This design was run with modified .lib files in place of the original ASAP7 PDK's. Gate delays, capacitances and power were changed (see the excerpt below), so these are not the results of the original ASAP7. The PDK's .lef, .gds and wire RC files are unchanged.

`src/rtl/jedro_1_regfile_sb.sv`:
```
// Integer register file with write-to-read bypass, per-register busy scoreboard
// for pending writebacks, and a fixed-depth dest/wb delay line.
module jedro_1_regfile_sb #(
  parameter int unsigned DATA_WIDTH     = 32,
  parameter int unsigned NUM_REGS       = 32,
  parameter int unsigned REG_ADDR_WIDTH = $clog2(NUM_REGS),
  parameter int unsigned BYPASS         = 1,
  parameter int unsigned WB_STAGES      = 1
) (
  input  logic                      clk_i,
  input  logic                      rstn_i,
  input  logic [REG_ADDR_WIDTH-1:0] rpa_addr_i,
  input  logic [REG_ADDR_WIDTH-1:0] rpb_addr_i,
  input  logic                      rpa_en_i,
  input  logic                      rpb_en_i,
  output logic [DATA_WIDTH-1:0]     rpa_data_o,
  output logic [DATA_WIDTH-1:0]     rpb_data_o,
  output logic                      rpa_busy_o,
  output logic                      rpb_busy_o,
  output logic                      hazard_o,
  input  logic [REG_ADDR_WIDTH-1:0] wpc_addr_i,
  input  logic [DATA_WIDTH-1:0]     wpc_data_i,
  input  logic                      wpc_we_i,
  input  logic [REG_ADDR_WIDTH-1:0] iss_addr_i,
  input  logic                      iss_valid_i,
  output logic                      waw_o,
  output logic [REG_ADDR_WIDTH:0]   pend_cnt_o,
  input  logic [REG_ADDR_WIDTH-1:0] reg_alu_dest_i,
  input  logic                      reg_alu_wb_i,
  output logic [REG_ADDR_WIDTH-1:0] reg_alu_dest_o,
  output logic                      reg_alu_wb_o
);

  logic [DATA_WIDTH-1:0]     regs_q [NUM_REGS];
  logic [NUM_REGS-1:0]       busy_q, busy_d;
  logic [NUM_REGS-1:0]       clr, set;
  logic [REG_ADDR_WIDTH-1:0] dest_q [WB_STAGES];
  logic [WB_STAGES-1:0]      wb_q;

  // Storage; entry 0 is never written so it reads back as zero.
  always_ff @(posedge clk_i or negedge rstn_i) begin
    if (!rstn_i) begin
      for (int i = 0; i < NUM_REGS; i++) regs_q[i] <= '0;
    end else if (wpc_we_i && (wpc_addr_i != '0)) begin
      regs_q[wpc_addr_i] <= wpc_data_i;
    end
  end

  function automatic logic [DATA_WIDTH-1:0] read_port(input logic [REG_ADDR_WIDTH-1:0] addr);
    if (addr == '0) return '0;
    if ((BYPASS != 0) && wpc_we_i && (wpc_addr_i == addr)) return wpc_data_i;
    return regs_q[addr];
  endfunction

  function automatic logic busy_port(input logic [REG_ADDR_WIDTH-1:0] addr);
    logic wr_hit;
    wr_hit = wpc_we_i && (wpc_addr_i == addr);
    if (BYPASS != 0) return busy_q[addr] & ~wr_hit;
    // Without forwarding the operand only becomes valid after the write lands.
    return busy_q[addr] | (wr_hit && (addr != '0));
  endfunction

  always_comb begin
    rpa_data_o = read_port(rpa_addr_i);
    rpb_data_o = read_port(rpb_addr_i);
    rpa_busy_o = busy_port(rpa_addr_i);
    rpb_busy_o = busy_port(rpb_addr_i);
    hazard_o   = (rpa_en_i & rpa_busy_o) | (rpb_en_i & rpb_busy_o);
    waw_o      = iss_valid_i & busy_q[iss_addr_i] & (iss_addr_i != '0);
  end

  // Set after clear so a same-cycle issue keeps the register pending.
  always_comb begin
    clr = '0;
    set = '0;
    if (wpc_we_i)    clr[wpc_addr_i] = 1'b1;
    if (iss_valid_i) set[iss_addr_i] = 1'b1;
    busy_d    = (busy_q & ~clr) | set;
    busy_d[0] = 1'b0;
  end

  always_ff @(posedge clk_i or negedge rstn_i) begin
    if (!rstn_i) busy_q <= '0;
    else         busy_q <= busy_d;
  end

  always_comb begin
    pend_cnt_o = '0;
    for (int i = 0; i < NUM_REGS; i++) begin
      pend_cnt_o = pend_cnt_o + (REG_ADDR_WIDTH + 1)'(busy_q[i]);
    end
  end

  always_ff @(posedge clk_i or negedge rstn_i) begin
    if (!rstn_i) begin
      for (int i = 0; i < WB_STAGES; i++) dest_q[i] <= '0;
      wb_q <= '0;
    end else begin
      dest_q[0] <= reg_alu_dest_i;
      wb_q[0]   <= reg_alu_wb_i;
      for (int i = 1; i < WB_STAGES; i++) begin
        dest_q[i] <= dest_q[i-1];
        wb_q[i]   <= wb_q[i-1];
      end
    end
  end

  assign reg_alu_dest_o = dest_q[WB_STAGES-1];
  assign reg_alu_wb_o   = wb_q[WB_STAGES-1];

endmodule

```
`config.mk`:
```
export PLATFORM = asap7
export DESIGN_NAME = jedro_1_regfile_sb
export DESIGN_NICKNAME = d
export VERILOG_FILES = /design/src/rtl/jedro_1_regfile_sb.sv
export SDC_FILE = /design/constraint.sdc
export NUM_CORES = 2
export LEC_CHECK = 0
export BUFFER_PORTS_ARGS = -buffer_cell BUFx2_ASAP7_75t_R
export CORE_AREA = 0.8 0.8 40.7 40.9
export CORNER = TC
export DETAILED_ROUTE_END_ITERATION = 6
export DIE_AREA = 0 0 41.5 41.7
export PLACE_DENSITY = 0.88
export SLEW_MARGIN = 10
export SYNTH_ARGS = -nofsm -noshare
export SYNTH_HDL_FRONTEND = slang
export SYNTH_SLANG_ARGS = --single-unit
export TC_NLDM_LIB_FILES = /design/modified/asap7sc7p5t_AO_RVT_TT_nldm_211120.lib /design/modified/asap7sc7p5t_INVBUF_RVT_TT_nldm_220122.lib /design/modified/asap7sc7p5t_OA_RVT_TT_nldm_211120.lib /design/modified/asap7sc7p5t_SIMPLE_RVT_TT_nldm_211120.lib /design/modified/asap7sc7p5t_SEQ_RVT_TT_nldm_220123.lib
```
`constraint.sdc`:
```
# times in ps, capacitances in fF
create_clock -name clk_i -period 1058 [get_ports clk_i]
set_input_delay 158.7 -clock clk_i [delete_from_list [all_inputs] [get_ports clk_i]]
set_output_delay 158.7 -clock clk_i [all_outputs]
set_load 5 [all_outputs]
```
`asap7_excerpts/config.mk`:
```
# Excerpt of asap7/config.mk
# The design's config.mk overrides what is set with ?=.
export DONT_USE_CELLS          = *x1p*_ASAP7* *xp*_ASAP7*
export DONT_USE_CELLS          += SDF* ICG*
export MIN_ROUTING_LAYER       ?= M2
export MIN_CLK_ROUTING_LAYER   ?= M4
export MAX_ROUTING_LAYER       ?= M7
```
`asap7_excerpts/tech.lef`:
```
# Excerpt of asap7/lef/asap7_tech_1x_201209.lef
LAYER M1
  TYPE ROUTING ;
  DIRECTION VERTICAL ;
  PITCH 0.036 ;
  WIDTH 0.018 ;
END M1
LAYER M2
  TYPE ROUTING ;
  DIRECTION HORIZONTAL ;
  WIDTH 0.018 ;
  PITCH 0.045 0.036 ;
END M2
LAYER M3
  TYPE ROUTING ;
  DIRECTION VERTICAL ;
  PITCH 0.036 ;
  WIDTH 0.018 ;
END M3
LAYER M4
  TYPE ROUTING ;
  DIRECTION HORIZONTAL ;
  PITCH 0.048 ;
  WIDTH 0.024 ;
END M4
LAYER M5
  TYPE ROUTING ;
  DIRECTION VERTICAL ;
  PITCH 0.048 ;
  WIDTH 0.024 ;
END M5
LAYER M6
  TYPE ROUTING ;
  DIRECTION HORIZONTAL ;
  PITCH 0.064 ;
  WIDTH 0.032 ;
END M6
LAYER M7
  TYPE ROUTING ;
  DIRECTION VERTICAL ;
  PITCH 0.064 ;
  WIDTH 0.032 ;
  TYPE ROUTING ;
  DIRECTION VERTICAL ;
END M7
# Excerpt of asap7/lef/asap7sc7p5t_28_R_1x_220121a.lef
SITE asap7sc7p5t
  CLASS CORE ;
  SIZE 0.054 BY 0.270 ;
END asap7sc7p5t
```
`asap7_excerpts/setRC.tcl`:
```
# Excerpt of asap7/setRC.tcl
# kohm/um and fF/um, for estimates until the routed wires are extracted.
set_layer_rc -layer M2 -resistance 4.62311E-02 -capacitance 1.84542E-01
set_layer_rc -layer M3 -resistance 3.63251E-02 -capacitance 1.53955E-01
set_layer_rc -layer M4 -resistance 2.03083E-02 -capacitance 1.89434E-01
set_layer_rc -layer M5 -resistance 1.93005E-02 -capacitance 1.71593E-01
set_layer_rc -layer M6 -resistance 1.18619E-02 -capacitance 1.76146E-01
set_layer_rc -layer M7 -resistance 1.25311E-02 -capacitance 1.47030E-01
set_wire_rc -signal -resistance 3.23151E-02 -capacitance 1.73323E-01
set_wire_rc -clock -resistance 5.13971E-02 -capacitance 1.44549E-01
```
`asap7_excerpts/modified/cells.lib`:
```
/* modified .lib (not the original values) */
/* Excerpt of the modified library that the flow read. It holds, for a selection of cell families,
   the type with the most instances after synthesis. It also covers part of the worst setup path
   after layout. Some of that path's arcs have their delay table, with only the index points near
   the path's slews and loads. Where several tables fit an arc's edges, the slowest sets its delay;
   tables that set no delay on this path are left out. The other tables are samples, cut to their
   first index points. Units and nominal conditions, the same in each file, are given once.
   Everything else is left out. */
/* /design/modified/asap7sc7p5t_AO_RVT_TT_nldm_211120.lib (modified) */
library (asap7sc7p5t_AO_RVT_TT_nldm_211120) {
  delay_model : table_lookup;
  capacitive_load_unit (1,ff);
  leakage_power_unit : "1pW";
  time_unit : "1ps";
  voltage_unit : "1V";
  input_threshold_pct_fall : 50;
  input_threshold_pct_rise : 50;
  nom_voltage : 0.7;
  output_threshold_pct_fall : 50;
  output_threshold_pct_rise : 50;
  slew_lower_threshold_pct_fall : 10;
  slew_lower_threshold_pct_rise : 10;
  slew_upper_threshold_pct_fall : 90;
  slew_upper_threshold_pct_rise : 90;
  lu_table_template (delay_template_7x7_x1) {
    variable_1 : input_net_transition;
    variable_2 : total_output_net_capacitance;
  }
  power_lut_template (power_template_7x7_x1) {
    variable_1 : input_transition_time;
    variable_2 : total_output_net_capacitance;
  }
  cell (AO21x1_ASAP7_75t_R) {
    area : 0.08748;
    leakage_power () {
      value : 67.9465;
    }
    pin (Y) {
      direction : output;
      function : "(A1 * A2) + (B)";
      timing () {
        related_pin : "A1";
        timing_sense : positive_unate;
        timing_type : combinational;
        cell_rise (delay_template_7x7_x1) {
          index_1 ("5, 10");
          index_2 ("0.72, 1.44");
          values ( \
            "16.1554, 19.3262", \
            "17.2288, 20.3982" \
          );
        }
      }
      internal_power () {
        related_pin : "B";
        when : "(!A1 * !A2)";
        rise_power (power_template_7x7_x1) {
          index_1 ("5, 10, 20");
          index_2 ("0.72, 1.44");
          values ( \
            "0.115222, 0.119844", \
            "0.11048, 0.11484", \
            "0.105833, 0.109508" \
          );
        }
      }
    }
    pin (A1) {
      direction : input;
      capacitance : 0.505983;
      rise_capacitance : 0.505983;
      fall_capacitance : 0.498206;
    }
    pin (A2) {
      direction : input;
      capacitance : 0.518718;
      rise_capacitance : 0.518718;
      fall_capacitance : 0.518345;
    }
    pin (B) {
      direction : input;
      capacitance : 0.519371;
      rise_capacitance : 0.513704;
      fall_capacitance : 0.519371;
    }
  }
}
/* /design/modified/asap7sc7p5t_INVBUF_RVT_TT_nldm_220122.lib (modified) */
library (asap7sc7p5t_INVBUF_RVT_TT_nldm_211120) {
  lu_table_template (delay_template_7x7_x1) {
    variable_1 : input_net_transition;
    variable_2 : total_output_net_capacitance;
  }
  cell (BUFx2_ASAP7_75t_R) {
    area : 0.0729;
    leakage_power () {
      value : 60.0274;
    }
    pin (Y) {
      direction : output;
      function : "A";
      timing () {
        related_pin : "A";
        timing_sense : positive_unate;
        timing_type : combinational;
        cell_fall (delay_template_7x7_x1) {
          index_1 ("5, 10");
          index_2 ("2.88, 5.76, 11.52");
          values ( \
            "21.7329, 27.0483, 36.8233", \
            "23.4569, 28.773, 38.5485" \
          );
        }
      }
    }
    pin (A) {
      direction : input;
      capacitance : 0.528936;
      rise_capacitance : 0.528936;
      fall_capacitance : 0.528888;
    }
  }
  cell (INVx1_ASAP7_75t_R) {
    area : 0.04374;
    leakage_power () {
      value : 49.1124;
    }
    pin (Y) {
      direction : output;
      function : "!A";
      timing () {
        related_pin : "A";
        timing_sense : negative_unate;
        timing_type : combinational;
        cell_fall (delay_template_7x7_x1) {
          index_1 ("20, 40, 80");
          index_2 ("0.72, 1.44, 2.88, 5.76");
          values ( \
            "10.5103, 13.9093, 19.1378, 28.8049", \
            "13.7998, 18.5355, 25.5665, 36.451", \
            "18.0518, 24.6666, 34.5245, 49.0282" \
          );
        }
      }
    }
    pin (A) {
      direction : input;
      capacitance : 0.619928;
      rise_capacitance : 0.619928;
      fall_capacitance : 0.619647;
    }
  }
}
/* /design/modified/asap7sc7p5t_OA_RVT_TT_nldm_211120.lib (modified) */
library (asap7sc7p5t_OA_RVT_TT_nldm_211120) {
  lu_table_template (delay_template_7x7_x1) {
    variable_1 : input_net_transition;
    variable_2 : total_output_net_capacitance;
  }
  power_lut_template (power_template_7x7_x1) {
    variable_1 : input_transition_time;
    variable_2 : total_output_net_capacitance;
  }
  cell (OA211x2_ASAP7_75t_R) {
    area : 0.11664;
    leakage_power () {
      value : 79.223;
    }
    pin (Y) {
      direction : output;
      function : "(A1 * B * C) + (A2 * B * C)";
      timing () {
        related_pin : "A1";
        timing_sense : positive_unate;
        timing_type : combinational;
        cell_rise (delay_template_7x7_x1) {
          index_1 ("5, 10, 20");
          index_2 ("1.44, 2.88");
          values ( \
            "21.0999, 24.4578", \
            "22.23, 25.5921", \
            "24.7124, 28.0624" \
          );
        }
      }
      internal_power () {
        related_pin : "C";
        when : "(!A1 * A2 * B)";
        rise_power (power_template_7x7_x1) {
          index_1 ("5, 10");
          index_2 ("1.44, 2.88, 5.76");
          values ( \
            "0.293746, 0.303395, 0.315723", \
            "0.290669, 0.300535, 0.31371" \
          );
        }
      }
    }
    pin (A1) {
      direction : input;
      capacitance : 0.385593;
      rise_capacitance : 0.381667;
      fall_capacitance : 0.385593;
    }
    pin (A2) {
      direction : input;
      capacitance : 0.408357;
      rise_capacitance : 0.408154;
      fall_capacitance : 0.408357;
    }
    pin (B) {
      direction : input;
      capacitance : 0.311111;
      rise_capacitance : 0.311111;
      fall_capacitance : 0.306164;
    }
    pin (C) {
      direction : input;
      capacitance : 0.319519;
      rise_capacitance : 0.319519;
      fall_capacitance : 0.312726;
    }
  }
}
/* /design/modified/asap7sc7p5t_SIMPLE_RVT_TT_nldm_211120.lib (modified) */
library (asap7sc7p5t_SIMPLE_RVT_TT_nldm_211120) {
  lu_table_template (delay_template_7x7_x1) {
    variable_1 : input_net_transition;
    variable_2 : total_output_net_capacitance;
  }
  cell (AND2x2_ASAP7_75t_R) {
    area : 0.08748;
    leakage_power () {
      value : 67.4037;
    }
    pin (Y) {
      direction : output;
      function : "(A * B)";
      timing () {
        related_pin : "A";
        timing_sense : positive_unate;
        timing_type : combinational;
        cell_rise (delay_template_7x7_x1) {
          index_1 ("5, 10, 20");
          index_2 ("1.44, 2.88");
          values ( \
            "18.8367, 22.3102", \
            "20.0109, 23.4739", \
            "22.2488, 25.7058" \
          );
        }
      }
    }
    pin (A) {
      direction : input;
      capacitance : 0.526825;
      rise_capacitance : 0.526825;
      fall_capacitance : 0.512412;
    }
    pin (B) {
      direction : input;
      capacitance : 0.573691;
      rise_capacitance : 0.573367;
      fall_capacitance : 0.573691;
    }
  }
  cell (FAx1_ASAP7_75t_R) {
    area : 0.20412;
    leakage_power () {
      value : 188.848;
    }
    pin (CON) {
      direction : output;
      function : "(!A * !B) + (!A * !CI) + (!B * !CI)";
    }
    pin (SN) {
      direction : output;
      function : "(A * B * !CI) + (A * !B * CI) + (!A * B * CI) + (!A * !B * !CI)";
      timing () {
        related_pin : "CON";
        timing_sense : negative_unate;
        timing_type : combinational_fall;
        when : "(A * B * !CI)";
        cell_fall (delay_template_7x7_x1) {
          index_1 ("20, 40, 80");
          index_2 ("0.72, 1.44, 2.88");
          values ( \
            "11.2108, 14.0831, 19.2117", \
            "14.6293, 18.5397, 24.8101", \
            "19.057, 24.4386, 32.8427" \
          );
        }
      }
    }
    pin (A) {
      direction : input;
      capacitance : 1.79042;
      rise_capacitance : 1.78682;
      fall_capacitance : 1.79042;
    }
    pin (B) {
      direction : input;
      capacitance : 1.95678;
      rise_capacitance : 1.95594;
      fall_capacitance : 1.95678;
    }
    pin (CI) {
      direction : input;
      capacitance : 1.46457;
      rise_capacitance : 1.46245;
      fall_capacitance : 1.46457;
    }
  }
  cell (NAND2x1_ASAP7_75t_R) {
    area : 0.08748;
    leakage_power () {
      value : 85.7614;
    }
    pin (Y) {
      direction : output;
      function : "(!A) + (!B)";
      timing () {
        related_pin : "A";
        timing_sense : negative_unate;
        timing_type : combinational;
        cell_rise (delay_template_7x7_x1) {
          index_1 ("5, 10");
          index_2 ("0.72, 1.44, 2.88");
          values ( \
            "8.71676, 11.2067, 16.0632", \
            "10.1577, 12.7294, 17.5696" \
          );
        }
      }
    }
    pin (A) {
      direction : input;
      capacitance : 0.970379;
      rise_capacitance : 0.970379;
      fall_capacitance : 0.934892;
    }
    pin (B) {
      direction : input;
      capacitance : 0.970524;
      rise_capacitance : 0.969066;
      fall_capacitance : 0.970524;
    }
  }
  cell (NOR2x1_ASAP7_75t_R) {
    area : 0.08748;
    leakage_power () {
      value : 51.6996;
    }
    pin (Y) {
      direction : output;
      function : "(!A * !B)";
      timing () {
        related_pin : "A";
        timing_sense : negative_unate;
        timing_type : combinational;
        cell_rise (delay_template_7x7_x1) {
          index_1 ("5, 10");
          index_2 ("0.72, 1.44");
          values ( \
            "9.11622, 11.872", \
            "10.5931, 13.3707" \
          );
        }
      }
    }
    pin (A) {
      direction : input;
      capacitance : 0.871183;
      rise_capacitance : 0.838456;
      fall_capacitance : 0.871183;
    }
    pin (B) {
      direction : input;
      capacitance : 0.884947;
      rise_capacitance : 0.884947;
      fall_capacitance : 0.882798;
    }
  }
  cell (OR3x1_ASAP7_75t_R) {
    area : 0.08748;
    leakage_power () {
      value : 92.8593;
    }
    pin (Y) {
      direction : output;
      function : "(A) + (B) + (C)";
      timing () {
        related_pin : "A";
        timing_sense : positive_unate;
        timing_type : combinational;
        cell_rise (delay_template_7x7_x1) {
          index_1 ("5, 10");
          index_2 ("0.72, 1.44, 2.88");
          values ( \
            "9.97853, 12.2737, 16.6355", \
            "11.2353, 13.5262, 17.8948" \
          );
        }
      }
    }
    pin (A) {
      direction : input;
      capacitance : 0.419971;
      rise_capacitance : 0.419971;
      fall_capacitance : 0.418483;
    }
    pin (B) {
      direction : input;
      capacitance : 0.392674;
      rise_capacitance : 0.384638;
      fall_capacitance : 0.392674;
    }
    pin (C) {
      direction : input;
      capacitance : 0.392877;
      rise_capacitance : 0.384091;
      fall_capacitance : 0.392877;
    }
  }
  cell (TIEHIx1_ASAP7_75t_R) {
    area : 0.04374;
    leakage_power () {
      value : 0.447185;
    }
    pin (H) {
      direction : output;
      function : "1";
    }
  }
  cell (XNOR2x2_ASAP7_75t_R) {
    area : 0.16038;
    leakage_power () {
      value : 115.903;
    }
    pin (Y) {
      direction : output;
      function : "(A * B) + (!A * !B)";
      timing () {
        related_pin : "B";
        timing_sense : negative_unate;
        timing_type : combinational;
        when : "!A";
        cell_fall (delay_template_7x7_x1) {
          index_1 ("5, 10, 20, 40, 80");
          index_2 ("1.44, 2.88");
          values ( \
            "26.9623, 29.8492", \
            "28.1343, 30.9945", \
            "30.2082, 33.0876", \
            "33.3078, 36.1834", \
            "37.755, 40.6098" \
          );
        }
      }
    }
    pin (A) {
      direction : input;
      capacitance : 0.710038;
      rise_capacitance : 0.706927;
      fall_capacitance : 0.710038;
    }
    pin (B) {
      direction : input;
      capacitance : 0.686454;
      rise_capacitance : 0.686454;
      fall_capacitance : 0.610112;
    }
  }
}
/* /design/modified/asap7sc7p5t_SEQ_RVT_TT_nldm_220123.lib (modified) */
library (asap7sc7p5t_SEQ_RVT_TT_nldm_220123) {
  lu_table_template (delay_template_7x7) {
    variable_1 : input_net_transition;
    variable_2 : total_output_net_capacitance;
  }
  power_lut_template (passive_power_template_7x1) {
    variable_1 : input_transition_time;
  }
  cell (DFFASRHQNx1_ASAP7_75t_R) {
    area : 0.37908;
    leakage_power () {
      value : 144.278;
    }
    pin (QN) {
      direction : output;
      function : "IQN";
      timing () {
        related_pin : "CLK";
        timing_sense : non_unate;
        timing_type : rising_edge;
        cell_fall (delay_template_7x7) {
          index_1 ("10, 20");
          index_2 ("2.88, 5.76, 11.52");
          values ( \
            "79.9767, 95.5544, 120.633", \
            "83.8752, 99.4557, 124.536" \
          );
        }
      }
    }
    pin (CLK) {
      direction : input;
      capacitance : 0.481415;
      rise_capacitance : 0.481415;
      fall_capacitance : 0.47954;
      internal_power () {
        when : "(!D * !RESETN * !SETN * !QN)";
        rise_power (passive_power_template_7x1) {
          index_1 ("5, 10, 20");
          values ( \
            "0.451254, 0.446343, 0.438095" \
          );
        }
      }
    }
    pin (D) {
      direction : input;
      capacitance : 0.584146;
      rise_capacitance : 0.584146;
      fall_capacitance : 0.581105;
    }
    pin (RESETN) {
      direction : input;
      capacitance : 0.769382;
      rise_capacitance : 0.769382;
      fall_capacitance : 0.766817;
    }
    pin (SETN) {
      direction : input;
      capacitance : 1.12263;
      rise_capacitance : 1.12033;
      fall_capacitance : 1.12263;
    }
    ff (IQN,IQNN) {
      clear : "!SETN";
      clocked_on : "CLK";
      next_state : "!D";
      preset : "!RESETN";
    }
  }
}
```
The following results are with the modified .lib, not the original.
# == Word level (Yosys, flattened, before mapping) ==
# Index checks and enable logic that the tools add are counted.
# word_totals
input_bits,64
regBits,1061
elab_cells,137
out_inout_bits,80
# op_classes
magnitude_cmp,10
n_eq_ne,2
n_reduce_logical,10
muxes,35
n_bitwise,15
addsub,30
# ops
op,n
$bwmux W1024,1
$mux W32,15
$bmux W32 S5,2
$demux W32 S5,1
$add A6 B1 Y6,25
$and A32 B32 Y32,1
$not A32 Y32,1
$or A32 B32 Y32,1
$lt A5 B6 Y1 const B,4
$ge A6 B6 Y1 const B,3
$not A5 Y6,3
$bmux W1 S5,3
$mux W1,11
$demux W1 S5,2
$eq A5 B5 Y1,2
$ge A5 B1 Y1 const B,2
$logic_not A5 Y1,2
$reduce_bool A5 Y1,2
$add A5 B1 Y6,1
$and A1 B1 Y1,6
$logic_and A1 B1 Y1,6
$lt A6 B1 Y1 const B,1
$add A4 B1 Y5,1
$add A3 B1 Y4,1
4 further kinds,5

# == Logic depth before layout (Yosys ltp) ==
# logic_depth
ltp_word,30
ltp_mapped,18
mapped_depth_nobuf,18

# == Least setup slack after synthesis ==
# OpenSTA, ideal clock, no wires.
# synth_timing
path_type,reg-to-output
startpoint,reg busy_q[6]
endpoint,out pend_cnt_o[3]
path_buffers,0
arrival_time_ps,611.3
t_required_ps,899.3
path_slack_ps,288.0
path_stages_with_launch,19
path_cell_list,DFFASRHQNx1 -> FAx1 -> INVx1 -> FAx1 -> INVx1 -> FAx1 -> INVx1 -> FAx1 -> INVx1 -> FAx1 -> INVx1 -> FAx1 -> INVx1 -> FAx1 -> FAx1 -> FAx1 -> XNOR2x2 -> XNOR2x2 -> XNOR2x2
# synth_via
elab_chain_len,26
# synth_rtl
item,line,text
from (decl),35,"logic [NUM_REGS-1:0] busy_q, busy_d;"
from (signal assigned),84,else busy_q <= busy_d;
$add A5 B1 Y6,90,pend_cnt_o = pend_cnt_o + (REG_ADDR_WIDTH + 1)'(busy_q[i]);
$add A6 B1 Y6 (25 in series),90,
to (decl),27,"output logic [REG_ADDR_WIDTH:0] pend_cnt_o,"
# No other way between the ends.

# == Worst setup path after layout ==
# Ends and elaborated chain as after synthesis.

# == Use of the excerpt's cells after synthesis ==
# synth_cell_usage
lib_cell,n,area_um2
AO21x1,1255,109.787
NOR2x1,1032,90.279
DFFASRHQNx1,1029,390.073
NAND2x1,812,71.034
OA211x2,782,91.212
INVx1,641,28.037
BUFx2,638,46.510
AND2x2,221,19.333
OR3x1,147,12.860
FAx1,23,4.695
XNOR2x2,8,1.283
TIEHIx1,1,0.044
other types (33),837,96.957
all cells,7426,962.105

# == Worst setup path after layout, arc by arc ==
# Extracted parasitics: loads include the wires, and delays are computed at the effective capacitance, not at the whole load.
# layout_path_start
path_type,reg-to-output
launch_clk_at_ps,118.1
# layout_path_arcs
lib_cell,pins,edge_in_out,wire_delay_in_ps,input_transition_ps,fanout,load_fF,arc_delay_ps,t_out_ps
DFFASRHQNx1,CLK -> QN,rise -> fall,0.0,19.8,5,5.61,98.2,216.3
FAx1,A -> CON,fall -> rise,0.8,66.4,4,2.78,41.8,258.8
FAx1,CON -> SN,rise -> fall,0.0,58.8,1,0.77,17.0,275.8
INVx1,A -> Y,fall -> rise,0.1,28.3,1,2.06,21.1,297.0
FAx1,B -> CON,rise -> fall,0.1,26.2,4,3.11,29.1,326.3
FAx1,CON -> SN,fall -> rise,0.0,47.8,1,0.73,18.5,344.8
INVx1,A -> Y,rise -> fall,0.1,36.5,1,1.70,18.9,363.7
FAx1,CI -> CON,fall -> rise,0.1,21.3,1,1.52,24.0,387.9
FAx1,CON -> SN,rise -> fall,0.0,42.2,1,0.89,15.8,403.7
INVx1,A -> Y,fall -> rise,0.1,29.5,1,2.23,22.3,426.1
FAx1,B -> CON,rise -> fall,0.2,28.0,1,1.99,24.4,450.7
FAx1,CON -> SN,fall -> rise,0.0,38.4,1,0.88,18.0,468.7
[2 not listed],-,-,-,-,-,-,-,-
FAx1,CON -> SN,rise -> fall,0.0,50.9,1,0.99,17.4,539.6
INVx1,A -> Y,fall -> rise,0.1,33.8,1,1.50,20.1,559.8
FAx1,CI -> CON,rise -> fall,0.1,23.0,1,1.56,19.9,579.8
FAx1,CON -> SN,fall -> rise,0.0,38.9,1,0.66,16.8,596.6
INVx1,A -> Y,rise -> fall,0.0,36.2,1,1.67,18.6,615.2
FAx1,CI -> CON,fall -> rise,0.2,21.1,1,1.97,26.8,642.2
FAx1,A -> CON,rise -> fall,0.1,51.0,2,3.14,31.9,674.3
FAx1,CI -> CON,fall -> rise,0.2,44.7,1,0.93,25.9,700.3
XNOR2x2,B -> Y,rise -> fall,0.1,39.3,1,0.75,31.8,732.2
XNOR2x2,B -> Y,fall -> rise,0.1,7.6,1,0.90,21.9,754.2
XNOR2x2,B -> Y,rise -> fall,0.1,8.5,1,0.69,26.3,780.5
BUFx2,A -> Y,fall -> fall,0.1,7.3,1,5.19,26.5,807.1
# layout_capture
arrival_time_ps,807.6
t_required_ps,899.3
path_slack_ps,91.7

The following results are with the modified .lib, not the original.
==> metrics.log <==
INFO  metric clk_buf_depth = 3
INFO  metric crit_slowest_cell = DFFASRHQNx1_ASAP7_75t_R
INFO  metric ant_nets = 0
INFO  metric setup_tns = 0 ps
INFO  metric antenna_cells_inserted = 0
INFO  metric leakage = 361 nW
INFO  metric die_x = 41.5 um
INFO  metric final_cells = 8405
INFO  metric clkLatencyLatePin = 118 ps
INFO  metric overflow = 0
INFO  metric effective_utilization_at_floorplan = 0.604
INFO  metric grt.total_usage = 0.193
INFO  metric post_synth_instance_area = 962 sq um
INFO  metric clock-root-buffer = BUFx8_ASAP7_75t_R
INFO  metric grt_pass1_wl = just over 40000 um
INFO  metric yosys.cell_count.top_type = AO21x1_ASAP7_75t_R
INFO  metric post-synth-top-area-fraction = 0.405
INFO  metric grt_start_max_net_pins = between 150 and 200
INFO  metric ctsHoldBuffers = 0
INFO  metric placeableCoreArea = approximately 1600 sq um
INFO  metric place_ws = 225 ps
INFO  metric cts_tree = built
INFO  metric final.setup.worst_slack = ~90 ps
INFO  metric crit_family = adder cells
INFO  metric power.density = 5850 nW/um^2
INFO  metric synth_async_sr_flop_share = 1.00
INFO  metric ctsHtreeMaxLevel = 2
INFO  metric cts_num_sinks = 1029
INFO  metric cp-start-kind = register
INFO  metric synth_seq_area_share = 0.405
INFO  metric grt_setup_unrepaired = no
INFO  metric skew = 0 ps
INFO  metric synthesis.area_per_instance = 0.130 sq um
INFO  metric post-route-drc-count = 0
INFO  metric synth_area_leaders = DFFASRHQNx1_ASAP7_75t_R 41%, AO21x1_ASAP7_75t_R 11%, OA211x2_ASAP7_75t_R 9.5%
INFO  metric die_height = approximately 42 um
INFO  metric violations = slew limit
INFO  metric critPathMaxFanout = 5
INFO  metric finalWorstPathRequiredPeriod = 966 ps
INFO  metric reg2reg_slack = roughly 900 ps
INFO  metric route.vias.total = about 77000
INFO  metric instance_count_of_the_mapped_netlist = ~7400
INFO  metric critical_path.cell_chain = FAx1 -> INVx1 -> FAx1 -> INVx1 -> FAx1 -> INVx1 -> FAx1 -> INVx1 -> FAx1 -> INVx1 -> FAx1 -> INVx1 -> FAx1 -> FAx1 -> FAx1 -> XNOR2x2 -> XNOR2x2 -> XNOR2x2 -> BUFx2
INFO  metric timing_worst_slew_pin_value = 336 ps
INFO  metric dr.first_iter.drc_count = 3062
INFO  metric drt-wirelength-per-cell = around 3.4 um
INFO  metric layout-drive-gt1-share = 0.213
INFO  metric synthesis.yosys.warnings = 1
INFO  metric timing.final.setup_violations = 0
INFO  metric floorplan.die_area = approximately 1700 sq um
INFO  metric slew_violations = 74
INFO  metric drt-total-wl = approximately 29000 um
INFO  metric area_growth_syn_to_layout = 4.36%
INFO  metric port_buffers = roughly 140
INFO  metric crit_top_cell = FAx1_ASAP7_75t_R
INFO  metric cp.buffers_inverters = 7
INFO  metric post-place-cells = 8303
INFO  metric maxCapViolations = 0
INFO  metric ir_worst_vdd = 10.8 mV
INFO  metric vias_per_cell = 9.10
INFO  metric fmax = 1.03 GHz
INFO  metric critical_path_s_largest_stage_delay = between 90 and 100 ps
INFO  metric timing.critical_path.to_type = output pin
INFO  metric synth.top_cells.by_count = 1255 x AO21x1_ASAP7_75t_R, 1032 x NOR2x1_ASAP7_75t_R, 1029 x DFFASRHQNx1_ASAP7_75t_R
INFO  metric p_total = 5.87 mW
INFO  metric tritoncts.num_buffers = 57
INFO  metric fin_util = 0.630
INFO  metric timing.critical_path.arrival = roughly 800 ps
INFO  metric status = complete, but fails checks
INFO  metric synth.largest_area_cell = DFFASRHQNx1_ASAP7_75t_R
INFO  metric nNetsFinal = 8080
INFO  metric ys_types = 45
INFO  metric cts.repair.resized = 0
INFO  metric timing_worst_setup_path_type = register to output pin
INFO  metric hold_path.class = input port to register
INFO  metric slew_headroom = -0.0486
INFO  metric post-cts-setup-buffers = 0
INFO  metric cp_data_required_time = between 800 and 900 ps
INFO  metric dp_hpwl = 16700 um
INFO  metric synth-seq-cells = 1029
INFO  metric boundaryPins = 144
INFO  metric finalHoldViolations = 0
INFO  metric placementRows = 148
INFO  metric period_share = 0.913
INFO  metric gp_routability_congestion = 0.623
INFO  metric first_global_vias = 66100
INFO  metric clk_transition_reported_paths = 28 ps
INFO  metric synthFlopType = DFFASRHQNx1_ASAP7_75t_R
INFO  metric detailed_routing_iterations_pass_1 = 5
registers in the layout (all words and copies together), names as in the netlist:
signal,count
reg_alu_dest_o,5
reg_alu_wb_o,1
busy_q,31
regs_q,992
final timing paths:
kind / to / start / cells past startpoint
worst max register to register: busy_q[9] / busy_q[9] / 1
worst max-delay path: pend_cnt_o[3] / busy_q[6] / 19
max in group asynchronous: regs_q[79] / rstn_i / 3
min in group asynchronous: regs_q[424] / rstn_i / 1
worst min-delay path: reg_alu_dest_o[0] / reg_alu_dest_i[0] / 1
worst min register to register: busy_q[20] / busy_q[20] / 1
cell usage in the layout (no fill, tap or decap), drive strengths merged:
cell type	n
MAJ	3
OR2	22
AO31	2
AND3	36
OA222	6
AOI211	2
OA21	264
XOR2	5
BUF	331
FA	23
AO211	3
OA221	2
AO33	8
NOR2	1032
OAI22	35
OR4	49
AND2	221
AOI221	7
DFFASRHQN	1029
NOR3	1
TIELO	1
OR3	147
AO21	1255
OA33	7
OR5	39
OA22	8
OAI21	26
AO222	18
TIEHI	1029
AO22	30
AOI21	12
AOI22	12
AO32	41
AO221	60
AND4	10
INV	656
OA211	782
NAND2	812
XNOR2	8
stage by stage:
step	cell area, sq um	hold WS [ps]
floorplan	1010	59.2
global placement	980	61.4
detailed placement	980	60.9
CTS	1000	26.5
global route	1000	29.1
finish	1000	30.2
logic make-up (layout without fill, tap and decap cells):
kind of cell	count (synthesis)	after routing	share of synthesized area
adder cells (fa/ha/maj)	26	26	0.00529
AO/OA/AOI/OAI	2580	2580	0.278
other	2	1030	0.0000909
flip-flops	1029	1029	0.405
AND/OR/NAND/NOR	2369	2369	0.218
XOR/XNOR	13	13	0.00217
buffers and inverters	1407	987	0.0912
power breakdown:
part	leakage [nW]	switching, mW	internal (mW)
Clock	15.7	0.426	0.572
Combinational	250	0.924	1.24
Sequential	95.0	0.292	2.41
per-layer routing:
metal / routed length, um / track usage
M7: 17 / 0.00102
M3: 13700 / 0.387
M5: 1200 / 0.0496
M4: 6900 / 0.0868
M2: 6820 / 0.427
M6: 99 / 0.00155
final cells by class:
| type | count | area [sq um] |
|---|---|---|
| fill | 7575 | 588 |
| timing repair buffer | 242 | 22.7 |
| multi-input combinational | 4988 | 484 |
| tap | 371 | 10.8 |
| inverter | 645 | 28.4 |
| clock buffer | 89 | 21.9 |
| tie | 1030 | 45.1 |
| sequential | 1029 | 390 |
| clock inverter | 11 | 0.933 |
Note: power is estimated with default switching activity, not from simulation.
